==> config.mk <==
export PLATFORM = asap7
export DESIGN_NAME = reg_file_ops
export DESIGN_NICKNAME = d
export VERILOG_FILES = /design/src/rtl/regfile_pkg.sv /design/src/rtl/regfile_alu_op.sv /design/src/rtl/reg_file_ops.sv
export SDC_FILE = /design/constraint.sdc
export NUM_CORES = 1
export LEC_CHECK = 0
export BUFFER_PORTS_ARGS = -buffer_cell BUFx2_ASAP7_75t_R
export CORE_MARGIN = 1
export CORE_UTILIZATION = 55
export CORNER = BC
export CTS_BUF_LIST = BUFx16f_ASAP7_75t_R
export DETAILED_ROUTE_END_ITERATION = 7
export PLACE_DENSITY = 0.82
export SLEW_MARGIN = 20
export SYNTH_ARGS = -nofsm -noshare
export SYNTH_HDL_FRONTEND = slang
export SYNTH_SLANG_ARGS = --single-unit
==> constraint.sdc <==
# times in ps, capacitances in fF
create_clock -name clk -period 400 [get_ports clk]
set_input_delay 60 -clock clk [delete_from_list [all_inputs] [get_ports clk]]
set_output_delay 60 -clock clk [all_outputs]
set_load 1 [all_outputs]
==> src/rtl/regfile_pkg.sv <==
// Shared definitions for the accumulator register group: write-op encodings and default geometry.
package regfile_pkg;

    typedef enum logic [1:0] {
        OP_LOAD = 2'b00,
        OP_INC  = 2'b01,
        OP_DEC  = 2'b10,
        OP_CLR  = 2'b11
    } op_t;

    localparam int DEF_WIDTH = 8;
    localparam int DEF_DEPTH = 4;

endpackage

==> src/rtl/regfile_alu_op.sv <==
// Next-value and carry/borrow for one in-place register write.
// Shared by the commit path and the bypass path so they always agree.
module regfile_alu_op
    import regfile_pkg::*;
#(
    parameter int WIDTH = DEF_WIDTH
) (
    input  op_t              op,
    input  logic [WIDTH-1:0] r,
    input  logic [WIDTH-1:0] i,
    output logic [WIDTH-1:0] nxt,
    output logic             cout
);

    localparam logic [WIDTH:0] ONE = {{WIDTH{1'b0}}, 1'b1};

    always_comb begin
        nxt  = '0;
        cout = 1'b0;
        case (op)
            OP_LOAD: nxt = i;
            // Extra top bit holds carry out of increment / borrow out of decrement
            OP_INC:  {cout, nxt} = {1'b0, r} + ONE;
            OP_DEC:  {cout, nxt} = {1'b0, r} - ONE;
            OP_CLR:  nxt = '0;
            default: nxt = '0;
        endcase
    end

endmodule

==> src/rtl/reg_file_ops.sv <==
// DEPTH x WIDTH register group with two combinational read ports and one
// falling-edge write port performing load/inc/dec/clear in place.
module reg_file_ops
    import regfile_pkg::*;
#(
    parameter int          WIDTH      = DEF_WIDTH,
    parameter int          DEPTH      = DEF_DEPTH,
    parameter int          AW         = $clog2(DEPTH),
    parameter int          PRESET_IDX = 2,
    parameter logic [31:0] PRESET_VAL = 32'h60,
    parameter bit          BYPASS     = 1'b0
) (
    input  logic             clk,
    input  logic             rst,
    input  logic             we,
    input  logic [1:0]       op,
    input  logic [AW-1:0]    raa,
    input  logic [AW-1:0]    rwba,
    input  logic [WIDTH-1:0] i,
    output logic [WIDTH-1:0] s,
    output logic [WIDTH-1:0] d,
    output logic             cf,
    output logic [DEPTH-1:0] wmask
);

    localparam logic [AW:0]       DEPTH_W = DEPTH[AW:0];
    localparam logic [WIDTH-1:0]  PRESET  = PRESET_VAL[WIDTH-1:0];

    logic [WIDTH-1:0] regs [DEPTH];
    logic [WIDTH-1:0] cur_r;
    logic [WIDTH-1:0] nxt_val;
    logic             nxt_cf;
    logic             in_range;
    logic             do_write;

    // we is a plain active-low level qualifier; there is no handshake.
    assign in_range = ({1'b0, rwba} < DEPTH_W);
    assign do_write = ~we & in_range;

    always_comb begin
        cur_r = '0;
        for (int n = 0; n < DEPTH; n++) begin
            if (AW'(n) == rwba) cur_r = regs[n];
        end
    end

    regfile_alu_op #(.WIDTH(WIDTH)) u_alu (
        .op   (op_t'(op)),
        .r    (cur_r),
        .i    (i),
        .nxt  (nxt_val),
        .cout (nxt_cf)
    );

    always_ff @(negedge clk or posedge rst) begin
        if (rst) begin
            for (int n = 0; n < DEPTH; n++) begin
                regs[n] <= (n == PRESET_IDX) ? PRESET : '0;
            end
            cf    <= 1'b0;
            wmask <= '0;
        end else if (do_write) begin
            for (int n = 0; n < DEPTH; n++) begin
                if (AW'(n) == rwba) begin
                    regs[n]  <= nxt_val;
                    wmask[n] <= 1'b1;
                end
            end
            cf <= nxt_cf;
        end
    end

    // Out-of-range addresses match no entry and read 0
    always_comb begin
        s = '0;
        d = '0;
        for (int n = 0; n < DEPTH; n++) begin
            if (AW'(n) == raa)  s = regs[n];
            if (AW'(n) == rwba) d = regs[n];
        end
        if (BYPASS && do_write) begin
            if (raa == rwba) s = nxt_val;
            d = nxt_val;
        end
    end

endmodule

==> results of run 1 <==
==> synthesized netlist by cell type, types with 4 or more instances <==
| library cell | count |
|---|---|
| DFFASRHQNx1_ASAP7_75t_R | 37 |
| INVx2_ASAP7_75t_R | 4 |
| OR3x1_ASAP7_75t_R | 8 |
| OA211x2_ASAP7_75t_R | 15 |
| OA21x2_ASAP7_75t_R | 13 |
| AO211x2_ASAP7_75t_R | 12 |
| NAND2x1_ASAP7_75t_R | 48 |
| NOR2x1_ASAP7_75t_R | 9 |
| INVx1_ASAP7_75t_R | 33 |
| AO21x1_ASAP7_75t_R | 21 |
| AOI21x1_ASAP7_75t_R | 8 |
| AND2x2_ASAP7_75t_R | 29 |
| AO32x1_ASAP7_75t_R | 4 |
| BUFx2_ASAP7_75t_R | 10 |
| BUFx6f_ASAP7_75t_R | 4 |
| OA31x2_ASAP7_75t_R | 16 |
| AND3x1_ASAP7_75t_R | 5 |
| OR4x1_ASAP7_75t_R | 8 |
| AOI211x1_ASAP7_75t_R | 12 |
| AO31x2_ASAP7_75t_R | 4 |
==> per-layer routing <==
layer / vias to the layer above / GRT usage, % / share of wire [%]
M1: 1595 / - / -
M7: - / 0 / 0
M6: 0 / 0 / 0
M5: 0 / 4.23 / 4.4
M4: 104 / 5.58 / 16
M3: 580 / 30.9 / 51
M2: 2560 / 28.8 / 29
==> cell type report <==
type | count | area [µm²] | share of cell area [%]
clock buffers | 6 | 1.92 | 2.77
clock inverters | 39 | 1.98 | 2.85
inverters | 38 | 2.07 | 2.98
multi-input cells | 235 | 30.1 | 43.2
flip-flops and latches | 37 | 14.0 | 20.2
well taps | 66 | 1.92 | 2.77
tie cells | 37 | 1.62 | 2.33
repair buffers | 157 | 15.7 | 22.6
repair inverters | 2 | 0.175 | 0.252
==> timing repair <==
| action | in CTS | in global routing |
|---|---|---|
| gates cloned | 4 | 0 |
| pin swaps | 57 | 40 |
| gates resized for setup | 65 | 19 |
| endpoints found under the setup margin | 45 | 45 |
| setup buffers | 38 | 25 |
==> kinds of logic (layout without fill, tap and decap cells) <==
kind of cell / Yosys count / count (layout) / share of synthesized area (%)
other: 1 / 37 / 0.0959
DFF: 37 / 37 / 30.7
buffers and inverters: 55 / 242 / 7.29
AOI/OAI and AO/OA: 119 / 119 / 38.8
and+or+nand+nor: 116 / 116 / 23.1
==> cell usage in the layout, fill, tap and decap left out, types with 3 or more instances in the layout <==
cell / instances
BUFx12f_ASAP7_75t_R: 4
OA31x2_ASAP7_75t_R: 16
BUFx2_ASAP7_75t_R: 19
NAND2x1_ASAP7_75t_R: 45
AO21x1_ASAP7_75t_R: 21
AOI21x1_ASAP7_75t_R: 8
OR3x1_ASAP7_75t_R: 8
AND3x4_ASAP7_75t_R: 3
AO211x2_ASAP7_75t_R: 12
BUFx3_ASAP7_75t_R: 106
AND2x2_ASAP7_75t_R: 15
TIEHIx1_ASAP7_75t_R: 37
OA21x2_ASAP7_75t_R: 13
AO31x2_ASAP7_75t_R: 4
OR5x1_ASAP7_75t_R: 3
NOR2x1_ASAP7_75t_R: 8
AOI211x1_ASAP7_75t_R: 12
OA211x2_ASAP7_75t_R: 15
OR4x1_ASAP7_75t_R: 8
DFFASRHQNx1_ASAP7_75t_R: 37
AO32x2_ASAP7_75t_R: 3
INVx3_ASAP7_75t_R: 3
AND2x4_ASAP7_75t_R: 14
NAND2x2_ASAP7_75t_R: 3
BUFx6f_ASAP7_75t_R: 27
INVx1_ASAP7_75t_R: 69
BUFx16f_ASAP7_75t_R: 6
==> worst paths after layout <==
check | from | endpoint | slack, ps | cells past startpoint
max reg2reg | regs[12] | regs[6] | 162 | 9
max | regs[31] | d[7] | -49 | 7
min in group asynchronous | rst | wmask[1] | 240 | 2
max in group asynchronous | rst | regs[15] | 100 | 3
min | wmask[0] | wmask[0] | 38 | 1
min reg2reg | wmask[0] | wmask[0] | 38 | 1
==> where the power goes <==
part	switching (mW)	leakage [nW]	internal, mW
sequential	0.0311	4.55	0.165
clock	0.120	2.67	0.160
combinational	0.176	33.2	0.220
total	0.327	40.4	0.545
==> state kept, by name, summed over array words and instances, names as in the netlist <==
name and cells:
wmask 4, regs 32, cf 1
==> per-stage QoR <==
step | setup WS [ps] | instance area [µm²] | utilization [%] | hold slack [ps]
CTS | -43.1 | 66.7 | 82.6 | 37.7
floorplan | -30.7 | 48.8 | - | 36.0
global placement | -66.0 | 57.3 | 70.9 | 37.3
detailed placement | -70.4 | 57.3 | 70.9 | 37.4
finish | -48.9 | 69.5 | 86.0 | 37.8
global route | -52.3 | 69.5 | 86.0 | 39.3
==> worst max-delay path: cells and delay by family, from the launching register on <==
kind                   cells  cell delay [ps]
AOI/OAI and AO/OA          1               25
buffers and inverters      5               66
and+or+nand+nor            1               12
DFF                        1               45
==> results, run 1 <==
- Using the TritonRoute via totals, the vias-per-cell ratio works out to around 7.8.
- The length of routed wiring on M2 is 495 µm.
- The count of clock tree sinks is 37.
- Total power for the finished layout comes to 0.872 mW.
- The top-area cell type share of the netlist area is about 30%.
- The critical path in this run is classified as reg -> out.
- Setup repair after global routing could not meet its margin everywhere.
- The detailed-route via count is about 4,800.
- The clock latency reported for the late side of the worst-skew pair is 43 ps.
- The total grt overflow is 0.
- The clock transition time at the flip-flop clock pins of the worst setup and hold paths is 8 ps.
- TritonCTS built the clock tree.
- The cell leakage power is between 40 and 50 nW.
- Setup violations remaining at the end of the flow were counted as 45.
- The kind of end point of the critical path is an output port.
- STA puts the critical path data required time at 340 ps.
- For this run, the number of Yosys warnings is 1.
- Summed over all nets, wire length on M3 after detailed routing comes to ~870 µm.
- On the worst path, the slowest cell contributes a delay of 45 ps.
- The overall global routing resource usage is 14.4%.
- The routability congestion estimate from global placement is 0.582.
- After the last flow step, the layout net total stands at 567.
- The sequential element share of the synthesized area is 30.7%.
- The worst hold-check path type is reg -> reg.
- The synthesized netlist contains 36 unique library cells.
- In this run the number of H-tree levels came out at 2.
- Sorting the synthesized cells by area gives the leading types as DFFASRHQNx1_ASAP7_75t_R, NAND2x1_ASAP7_75t_R, OA31x2_ASAP7_75t_R.
- Entering global routing, the biggest net connects 33 pins.
- The cell type with the largest total area after synthesis is DFFASRHQNx1_ASAP7_75t_R.
- The clock root buffer master is BUFx16f_ASAP7_75t_R.
- Cells with a size suffix above 1 make up about half of the layout.
- After detailed routing, the M4 layer carries around 270 µm of wire.
- The fill cell instance count of the final layout is 259.
- The horizontal die dimension is between 10 and 15 µm.
- In this run the mean area of a mapped cell was 0.139 µm².
- The number of global-route vias before repair is roughly 4,200.
- The starting density of the core is 56.4%.
- For this run, the detailed router's first-pass iteration total came to 4.
- Across the run, the number of max-cap violations was 0.
- The slew of the pin with the lowest slew margin is 122 ps.
- The prevailing post-synth register cell is DFFASRHQNx1_ASAP7_75t_R.
- The post-synthesis sequential element count is 37.
- The arrival time reported for the critical path endpoint is 389 ps.
- The final count of hold timing violations is 0.
- The flow ran to the end, but the final reports show violations.
- The placed wire-length estimate is between 800 and 900 µm.
- The number of standard cells in the final layout excluding fillers is 617.
- For the final routed database, the setup TNS stands at -1284 ps.
- The height of the chip is about 11 µm.
- Of all nets on the critical path, the largest fanout is 2.
- The number of antenna-violating nets in the routed design is 0.
- Port buffering added 37 buffers.
- The async set-or-reset flop fraction in the synthesized netlist is 100%.
- VDD sags by at most 4.60 mV.
- The clock passes through at most 2 buffers.
- The worst clock skew is 5.96 ps.
- The area inside the core boundary is between 80 and 90 µm².
- The number of hold-repair buffers added at the cts stage is 0.
- The cell area after synthesis is between 40 and 50 µm².
- The detailed router finished its first iteration with 130 violations.
- For this run, design rule violations remaining after detail routing come to 0.
- In the synthesized netlist, the number of instances is between 300 and 400.
- In this run the count of I/O pins placed on the die edge is 38.
- The slowest cell on the critical path is DFFASRHQNx1_ASAP7_75t_R.
- The checks that failed: setup timing.
- The type of element launching the critical path is a flip-flop.
- The worst setup slack after layout is -48.9 ps.
- The number of pins with negative max-slew slack in the final report is 0.
- The remaining max-slew budget at the tightest pin is about 62%.
- After detailed routing, the total wire length is 1710 µm.
- The synthesis-to-layout area growth is 52.4%.
- The signal on the critical path passes through INVx1 > OA211x2 > NOR2x1 > INVx1 > BUFx3 > BUFx6f > BUFx6f.
- Dividing the detail-routed wire length by the instance count gives 2.77 µm.
- TritonCTS created 5 clock buffers.
- The number of inserted diodes is 0.
- The number of placed instances with taps included is 512.
- For this design the ratio of total power to cell area is 12,500 mW/mm².
- The first global-routing pass estimated 2210 µm of wire.
- The area enclosed by the die boundary is 123 µm².
- The number of rows in the core area is 33.
Note: power is estimated with default switching activity, not from simulation.
==> run 2, diff against run 1 <==
--- a/config.mk
+++ b/config.mk
@@ -12,6 +12,7 @@
 export CTS_BUF_LIST = BUFx16f_ASAP7_75t_R
 export DETAILED_ROUTE_END_ITERATION = 7
 export PLACE_DENSITY = 0.82
+export SETUP_SLACK_MARGIN = 40.0
 export SLEW_MARGIN = 20
 export SYNTH_ARGS = -nofsm -noshare
 export SYNTH_HDL_FRONTEND = slang
==> run 2 against run 1 <==
  * Sequential cell count unchanged
  * First-iteration DRC count decreased by 28%
  * The run still ends with setup timing unresolved
  * Critical path depth shrank 1
  * Die area stayed put
  * Register-to-register slack gained 5 ps
  * Clock power down 12%
  * Critical endpoint is now d[4]
  * Combinational power down 1%
  * Critical path type unchanged
==> results, run 2 (synthesis gave the netlist of run 1 again) <==
- The placed wire-length estimate is 795 µm (-2.8%).
- The instance area at placement is 57.0 µm² (-0.48%).
- The number of buffers and inverters on the critical path is 3 (-2).
- The largest registers in the layout are regs x32, wmask x4, cf x1.
- The number of inserted diodes came to 0 (unchanged).
- The number of global-route vias before repair is 4,179 (-1.0%).
- The height of the chip is 11.1 µm (unchanged).
- The residual DRC count was 0 (unchanged).
- The final count of hold timing violations is 0 (unchanged).
- The end-of-flow core utilization is 85.3% (-0.78 points).
- The number of gates on the worst path with buffers counted is 6 (-1).
- The total grt overflow is 0 (unchanged).
- The CTS tree is built.
- The fill cell instance count of the final layout is 265 (+2.3%).
- The starting density of the core is 56.4% (unchanged).
- The critical path goes through AND2x4 > AO211x2 > AND2x4 > INVx4 > BUFx6f > BUFx6f.
- The final cell area excluding filler cells came to 68.9 µm² (-0.90%).
- The worst-path maximum fanout is 4 (+2).
- The clock latency reported for the late side of the worst-skew pair is 42 ps (about the same).
- The stage delay of the slowest cell on the critical path is 46 ps (about the same).
- The routability congestion estimate from global placement is 0.569 (-2.1%).
- The run finished, with violations left.
- The final wirelength was 1650 µm (-3.5%).
- The power density over cell area is 12,100 mW/mm² (-3.7%).
- The remaining max-slew budget at the tightest pin is 66.0% (+4.0 points).
- The H-tree level count is 2 (unchanged).
- The worst setup path is captured at an output port.
- The number of iterations in the first detailed-routing pass came to 4 (unchanged).
- The worst setup path is of the reg -> out kind.
- The number of pins with negative max-slew slack in the final report is 0 (unchanged).
- The final reports fail on setup timing.
- The clock transition time at the flip-flop clock pins of the worst setup and hold paths is 6 ps (-2 ps).
- The depth of the worst hold-timing path is 1 (unchanged).
- The top-level port count was 38 (unchanged).
- The worst hold-check path type is reg -> reg.
- The number of endpoints failing setup at the final stage is 45 (unchanged).
- Leaving out fill and tap cells, the most frequent cell in the layout is BUFx3_ASAP7_75t_R.
- The cell depth of the worst flop-to-flop path is 7 (-2).
- The area of combinational cells with multiple inputs is 30.0 µm² (-0.29%).
- Setup repair after global routing could not meet its margin everywhere.
- The overall global routing resource usage is 13.6% (-0.72 points).
- From synthesis to final layout, the design area changed by 51.1%.
- The slowest cell on the critical path is DFFASRHQNx1_ASAP7_75t_R.
- The worst setup slack after layout was -35.2 ps (+13.7 ps).
- Leaving out fill and tap cells, the most frequent cells in the layout are BUFx3_ASAP7_75t_R, INVx1_ASAP7_75t_R, NAND2x1_ASAP7_75t_R.
- The worst reg-to-reg setup slack was 167 ps (+5 ps).
- The fraction of final layout cells sized beyond drive strength 1 is 52.2% (+0.46 points).
- The detailed router's first-iteration violation count was 93 (-28%).
- The worst clock skew is 5.59 ps (-0.367 ps).
- The buffer levels on the longest clock path is 2 (unchanged).
- The max capacitance violation total is 0 (unchanged).
- The flip-flop count of the largest register after layout came to 32 (unchanged).
- The ratio of routed vias to standard cells came to 7.69 (-2.0%).
- The number of nets in the final layout is 567 (unchanged).
- The number of buffers added on ports is 37 (unchanged).
- The maximum resistive drop on vdd is 4.78 mV (+3.8%).
- The number of rows in the core area is 33 (unchanged).
- Counting flops per register, the top entry is regs.
- The area of all sequential standard cells is 14.0 µm² (unchanged).
- The number of hold-repair buffers added at the cts stage is 0 (unchanged).
- The area inside the core boundary is 80.8 µm² (unchanged).
- The cell leakage power is 40.8 nW (+0.82%).
- The number of antenna-violating nets in the routed design came to 0 (unchanged).
- The type of element launching the critical path is a flip-flop.
- Broken down by cell family, the worst path's largest delay share belongs to flip-flops.
- The TritonCTS buffer count is 5 (unchanged).
- The horizontal die dimension is 11.1 µm (unchanged).
- The tree is rooted in a BUFx16f_ASAP7_75t_R.
- The wire length of the first global-routing pass is 2120 µm (-4.1%).
- The pin count of the biggest net entering global routing is 33 (unchanged).
- The slew of the pin with the lowest slew margin came to 109 ps (-12.8 ps).
- The arrival time reported for the critical path endpoint is 375 ps (-14 ps).
- The count of clock tree sinks is 37 (unchanged).
- The detailed-route via count is 4,735 (-2.1%).
- The per-cell routed wire length was 2.68 µm (-3.4%).
- The required time of the critical path is 340 ps (about the same).
- The area enclosed by the die boundary is 123 µm² (unchanged).
==> run 2: cell types whose count changed in the layout (fill, tap and decap cells not counted), moves of 2 or more <==
cell	before	now
INVx1_ASAP7_75t_R	69	67
INVx2_ASAP7_75t_R	0	3
BUFx3_ASAP7_75t_R	106	119
OR3x1_ASAP7_75t_R	8	6
OR3x2_ASAP7_75t_R	0	2
BUFx2_ASAP7_75t_R	19	15
BUFx6f_ASAP7_75t_R	27	20
==> run 2: metrics by stage <==
step	total power, mW	std cells	hold WS (ps)	setup TNS [ps]	setup WS [ps]
global route	0.852	616	38.9	-1186	-40.2
finish	0.832	616	37.9	-1092	-35.2
floorplan	0.432	364	36.0	-598	-30.6
CTS	0.773	586	37.4	-601	-31.9
detailed placement	0.510	507	37.0	-1917	-68.2
global placement	0.505	507	36.9	-1849	-65.2
==> run 2: per-layer routing <==
layer	vias up	routed length, µm	GRT usage [%]
M4	90	292	5.45
M1	1594	-	-
M7	-	0	0
M3	616	842	29.0
M2	2435	444	27.3
M6	0	0	0
M5	0	68	4.44
==> run 2: report_power, final <==
part           switching [mW]  total (mW)  internal, mW
Clock                   0.109       0.245         0.136
Sequential             0.0301       0.195         0.165
Combinational           0.175       0.392         0.217
Total                   0.314       0.832         0.518
==> run 2: final cells by class <==
class	instances	area share [%]
clock buffers	5	2.33
well taps	66	2.79
multi-input cells	235	43.5
clock inverters	39	2.50
tie cells	37	2.35
repair buffers	159	22.8
flip-flops and latches	37	20.4
inverters	38	3.34
==> run 2: final timing paths <==
| check | startpoint | to |
|---|---|---|
| setup reg to reg | regs[2] | regs[6] |
| min in group asynchronous | rst | regs[18] |
| hold / removal | wmask[3] | wmask[3] |
| max in group asynchronous | rst | regs[0] |
| setup / recovery | regs[12] | d[4] |
| hold reg to reg | wmask[3] | wmask[3] |
==> run 2: worst register-to-register path: cells and delay by family (launching register included) <==
kind	cells	stage delay [ps]
DFF	1	48
and+or+nand+nor	2	51
buffers and inverters	1	14
AOI/OAI and AO/OA	4	114
==> run 2: what timing repair did <==
action,4_1_cts,5_1_grt
hold endpoints to repair,0,0
setup endpoints to repair,58,56
resized for setup,63,13
cloned,2,1
pin swaps,43,41
setup buffers,34,29
==> run 3, diff against run 2 <==
--- a/config.mk
+++ b/config.mk
@@ -7,11 +7,10 @@
 export LEC_CHECK = 0
 export BUFFER_PORTS_ARGS = -buffer_cell BUFx2_ASAP7_75t_R
 export CORE_MARGIN = 1
-export CORE_UTILIZATION = 55
+export CORE_UTILIZATION = 50
 export CORNER = BC
-export CTS_BUF_LIST = BUFx16f_ASAP7_75t_R
 export DETAILED_ROUTE_END_ITERATION = 7
-export PLACE_DENSITY = 0.82
+export PLACE_DENSITY = 0.76
 export SETUP_SLACK_MARGIN = 40.0
 export SLEW_MARGIN = 20
 export SYNTH_ARGS = -nofsm -noshare
==> run 3 against run 2 <==
  * The flow still finishes with violations (setup timing)
  * First-iteration DRC count is 4.3% higher
  * Utilization shrank 8.7 points
  * Cell area fell by 0.25%
  * Critical path depth unchanged
  * Non-clock buffer count unchanged
  * Setup slack got worse by 13 ps
  * Via count decreased by 8.7%
  * Sequential power is 3% lower
  * Critical path type unchanged
  * Largest power group unchanged
  * Highest routed layer unchanged
==> results, run 3 (synthesis gave the netlist of run 1 again) <==
- In the layout the commonest cells are BUFx3_ASAP7_75t_R, INVx1_ASAP7_75t_R, NAND2x1_ASAP7_75t_R.
- The top-level port count is 38 (unchanged).
- The area of combinational cells with multiple inputs was 30.1 µm² (+0.39%).
- The number of antenna-violating nets in the routed design is 0 (unchanged).
- The final reports fail on setup timing.
- The count of clock tree sinks is 37 (unchanged).
- The critical path goes through AND2x2 > AO211x2 > AND2x4 > INVx3 > BUFx3 > BUFx3.
- The clock latency reported for the late side of the worst-skew pair was 53 ps (+12 ps).
- The largest individual stage delay along the critical path comes from the cell DFFASRHQNx1_ASAP7_75t_R.
- In the final layout, the registers with the most flip-flops are regs x32, wmask x4, cf x1.
- The end-of-flow core utilization came to 76.5% (-8.7 points).
- The buffer levels on the longest clock path is 2 (unchanged).
- The length of routed wiring on M2 came to 432 µm (-2.7%).
- The ratio of routed vias to standard cells is 6.95 (-9.6%).
- The CTS tree is built.
- The number of pins with negative max-slew slack in the final report is 0 (unchanged).
- Setup repair after global routing could not meet its margin everywhere.
- The starting density of the core is 50.8% (-5.6 points).
- The cell leakage power is 40.4 nW (-1.0%).
- The final cell area excluding filler cells is 68.7 µm² (-0.25%).
- The switching power share of the total was 37.7% (about the same).
- The critical path is of the reg -> out type.
- The detailed-route via count is 4,322 (-8.7%).
- The flip-flop count of the largest register after layout is 32 (unchanged).
- The stage delay of the slowest cell on the critical path is 46 ps (about the same).
- The worst setup slack after layout came to -48.4 ps (-13.2 ps).
- The fill cell instance count of the final layout is 382 (+44%).
- The length of routed M3 wiring is 671 µm (-20%).
- Broken down by cell family, the worst path's largest delay share belongs to flip-flops.
- The number of endpoints failing setup at the final stage is 45 (unchanged).
- The detailed router's first-iteration violation count came to 97 (+4.3%).
- The number of buffers and inverters on the critical path came to 3 (unchanged).
- The type of element launching the critical path is a flip-flop.
- The overall global routing resource usage came to 10.6% (-3.0 points).
- The H-tree level count was 2 (unchanged).
- The remaining max-slew budget at the tightest pin is 65.6% (-0.40 points).
- The slew of the pin with the lowest slew margin is 110 ps (+1.30 ps).
- The per-cell routed wire length is 2.07 µm (-23%).
- The residual DRC count came to 0 (unchanged).
- The number of iterations in the first detailed-routing pass was 4 (unchanged).
- The startpoint identified for the worst hold timing path is wmask[1].
- The total internal power is 0.477 mW (-7.9%).
- The part of the power in combinational logic came to 50.5% (+3.3 points).
- The height of the chip is 11.6 µm (+4.0%).
- The proportion of power drawn by the clock network is 24.7% (-4.7 points).
- The placed wire-length estimate is 815 µm (+2.6%).
- The most critical setup path has its startpoint at regs[10].
- The number of nets in the final layout was 568 (+0.18%).
- The cell depth of the worst flop-to-flop path is 8 (+1).
- The final count of hold timing violations is 0 (unchanged).
- The final wirelength was 1290 µm (-22%).
- The max capacitance violation total is 0 (unchanged).
- The pin count of the biggest net entering global routing is 33 (unchanged).
- The clock transition time at the flip-flop clock pins of the worst setup and hold paths is 12 ps (+6 ps).
- The library cell used most frequently in the layout, excluding fill and tap cells, is BUFx3_ASAP7_75t_R.
- The depth of the worst hold-timing path came to 1 (unchanged).
- The kind of end point of the critical path is an output port.
- The clock root buffer master is BUFx2_ASAP7_75t_R.
- The number of global-route vias before repair was 4,036 (-3.4%).
- The arrival time reported for the critical path endpoint was 388 ps (+13 ps).
- The TritonCTS buffer count is 5 (unchanged).
- The worst-path maximum fanout came to 3 (-1).
- The routability congestion estimate from global placement is 0.552 (-3.0%).
- The worst setup slack before clock tree synthesis is -67.7 ps (+0.524 ps).
- The most frequent cell on the critical path is BUFx3_ASAP7_75t_R.
- In this run the worst hold path is classified as reg -> reg.
- The number of buffers added on ports is 37 (unchanged).
- The fraction of final layout cells sized beyond drive strength 1 is 53.1% (+0.90 points).
- The wire length of the first global-routing pass was 1860 µm (-12%).
- The required time of the critical path is 340 ps (about the same).
- The instance area at placement is 58.0 µm² (+1.7%).
- The power density over cell area was 11,100 mW/mm² (-7.7%).
- The total power of the final layout was 0.766 mW (-7.9%).
- The reg-to-reg critical path endpoint is regs[14].
- The area inside the core boundary came to 89.8 µm² (+11%).
- The area enclosed by the die boundary was 133 µm² (+8.2%).
- For hold timing, the worst endpoint is wmask[1].
- Relative to the synthesized area, the layout overhead comes to 50.7%.
- The horizontal die dimension is 11.6 µm (+4.0%).
- The maximum resistive drop on vdd is 4.20 mV (-12%).
- The total negative slack for setup checks was -1061 ps (+30.9 ps).
- The length of routed M4 wiring is 144 µm (-51%).
- regs holds more flip-flops than any other register.
- The worst reg-to-reg setup slack came to 159 ps (-8 ps).
- The number of rows in the core area is 35 (+6.1%).
- The area of all sequential standard cells is 14.0 µm² (unchanged).
- The switching power is 0.289 mW (-7.9%).
- The worst clock skew is 6.45 ps (+0.858 ps).
- The number of inserted diodes is 0 (unchanged).
- The run finished, with violations left.
- The sequential power share is 24.8% (+1.4 points).
- The total grt overflow is 0 (unchanged).
- In this run the critical register-to-register path is launched from regs[8].
## run 3: cell count changes in the layout (fill, tap and decap cells not counted), moves of 2 or more
cell	delta
NAND2x1_ASAP7_75t_R	-2
NAND2x2_ASAP7_75t_R	+2
BUFx16f_ASAP7_75t_R	-5
BUFx2_ASAP7_75t_R	+5
BUFx3_ASAP7_75t_R	-9
BUFx12f_ASAP7_75t_R	-2
BUFx6f_ASAP7_75t_R	+11
AND2x4_ASAP7_75t_R	-3
AND2x2_ASAP7_75t_R	+3
## run 3: worst max-delay path by stage
stage / depth (start not counted) / endpoint
global placement: 8 / regs[30]
global route: 6 / d[2]
detailed placement: 8 / regs[14]
CTS: 6 / d[2]
finish: 6 / d[2]
floorplan: 8 / regs[22]
## run 3: what timing repair did
action	in CTS	in global routing
pin swaps	42	39
setup buffers	43	17
hold buffers	0	0
setup endpoints to repair	54	54
gates cloned	1	1
endpoints found under the hold margin	0	0
resized for setup	53	22
## run 3: per-layer routing
| metal | GRT usage, % | up-vias | share of wire [%] |
|---|---|---|---|
| M7 | 0 | - | 0 |
| M6 | 0 | 0 | 0 |
| M5 | 3.91 | 0 | 3.0 |
| M4 | 2.59 | 48 | 11 |
| M3 | 22.1 | 327 | 52 |
| M2 | 23.3 | 2350 | 34 |
| M1 | - | 1597 | - |
## run 3: final cells by class
type / instances / share of cell area (%)
sequential: 37 / 20.4
clock buffer: 7 / 1.51
timing repair inverter: 1 / 0.127
inverter: 38 / 3.03
multi-input combinational: 235 / 43.8
timing repair buffer: 159 / 23.3
clock inverter: 38 / 2.50
tie: 37 / 2.35
tap: 70 / 2.97
## run 3: power groups by stage
stage / logic [mW] / registers (mW) / clock network [mW]
after floorplan: 0.208 / 0.196 / 0.0283
after global placement: 0.293 / 0.191 / 0.0283
after detailed placement: 0.296 / 0.191 / 0.0283
after CTS: 0.359 / 0.187 / 0.187
after global routing: 0.398 / 0.191 / 0.203
final: 0.387 / 0.190 / 0.190
## run 3: through the flow
stage,cells,hold WS [ps]
3_3_place_gp,516,37.1
3_5_place_dp,516,37.0
5_1_grt,622,39.4
4_1_cts,604,38.0
6_report,622,38.4
2_1_floorplan,364,36.0
## run 3: worst reg2reg max path, stage delays in order (launching register included)
cell	delay, ps
DFFASRHQNx1_ASAP7_75t_R	46
AND2x4_ASAP7_75t_R	17
BUFx6f_ASAP7_75t_R	11
BUFx6f_ASAP7_75t_R	10
AOI211x1_ASAP7_75t_R	11
OR4x2_ASAP7_75t_R	43
OR5x1_ASAP7_75t_R	35
AO33x2_ASAP7_75t_R	37
OA31x2_ASAP7_75t_R	21
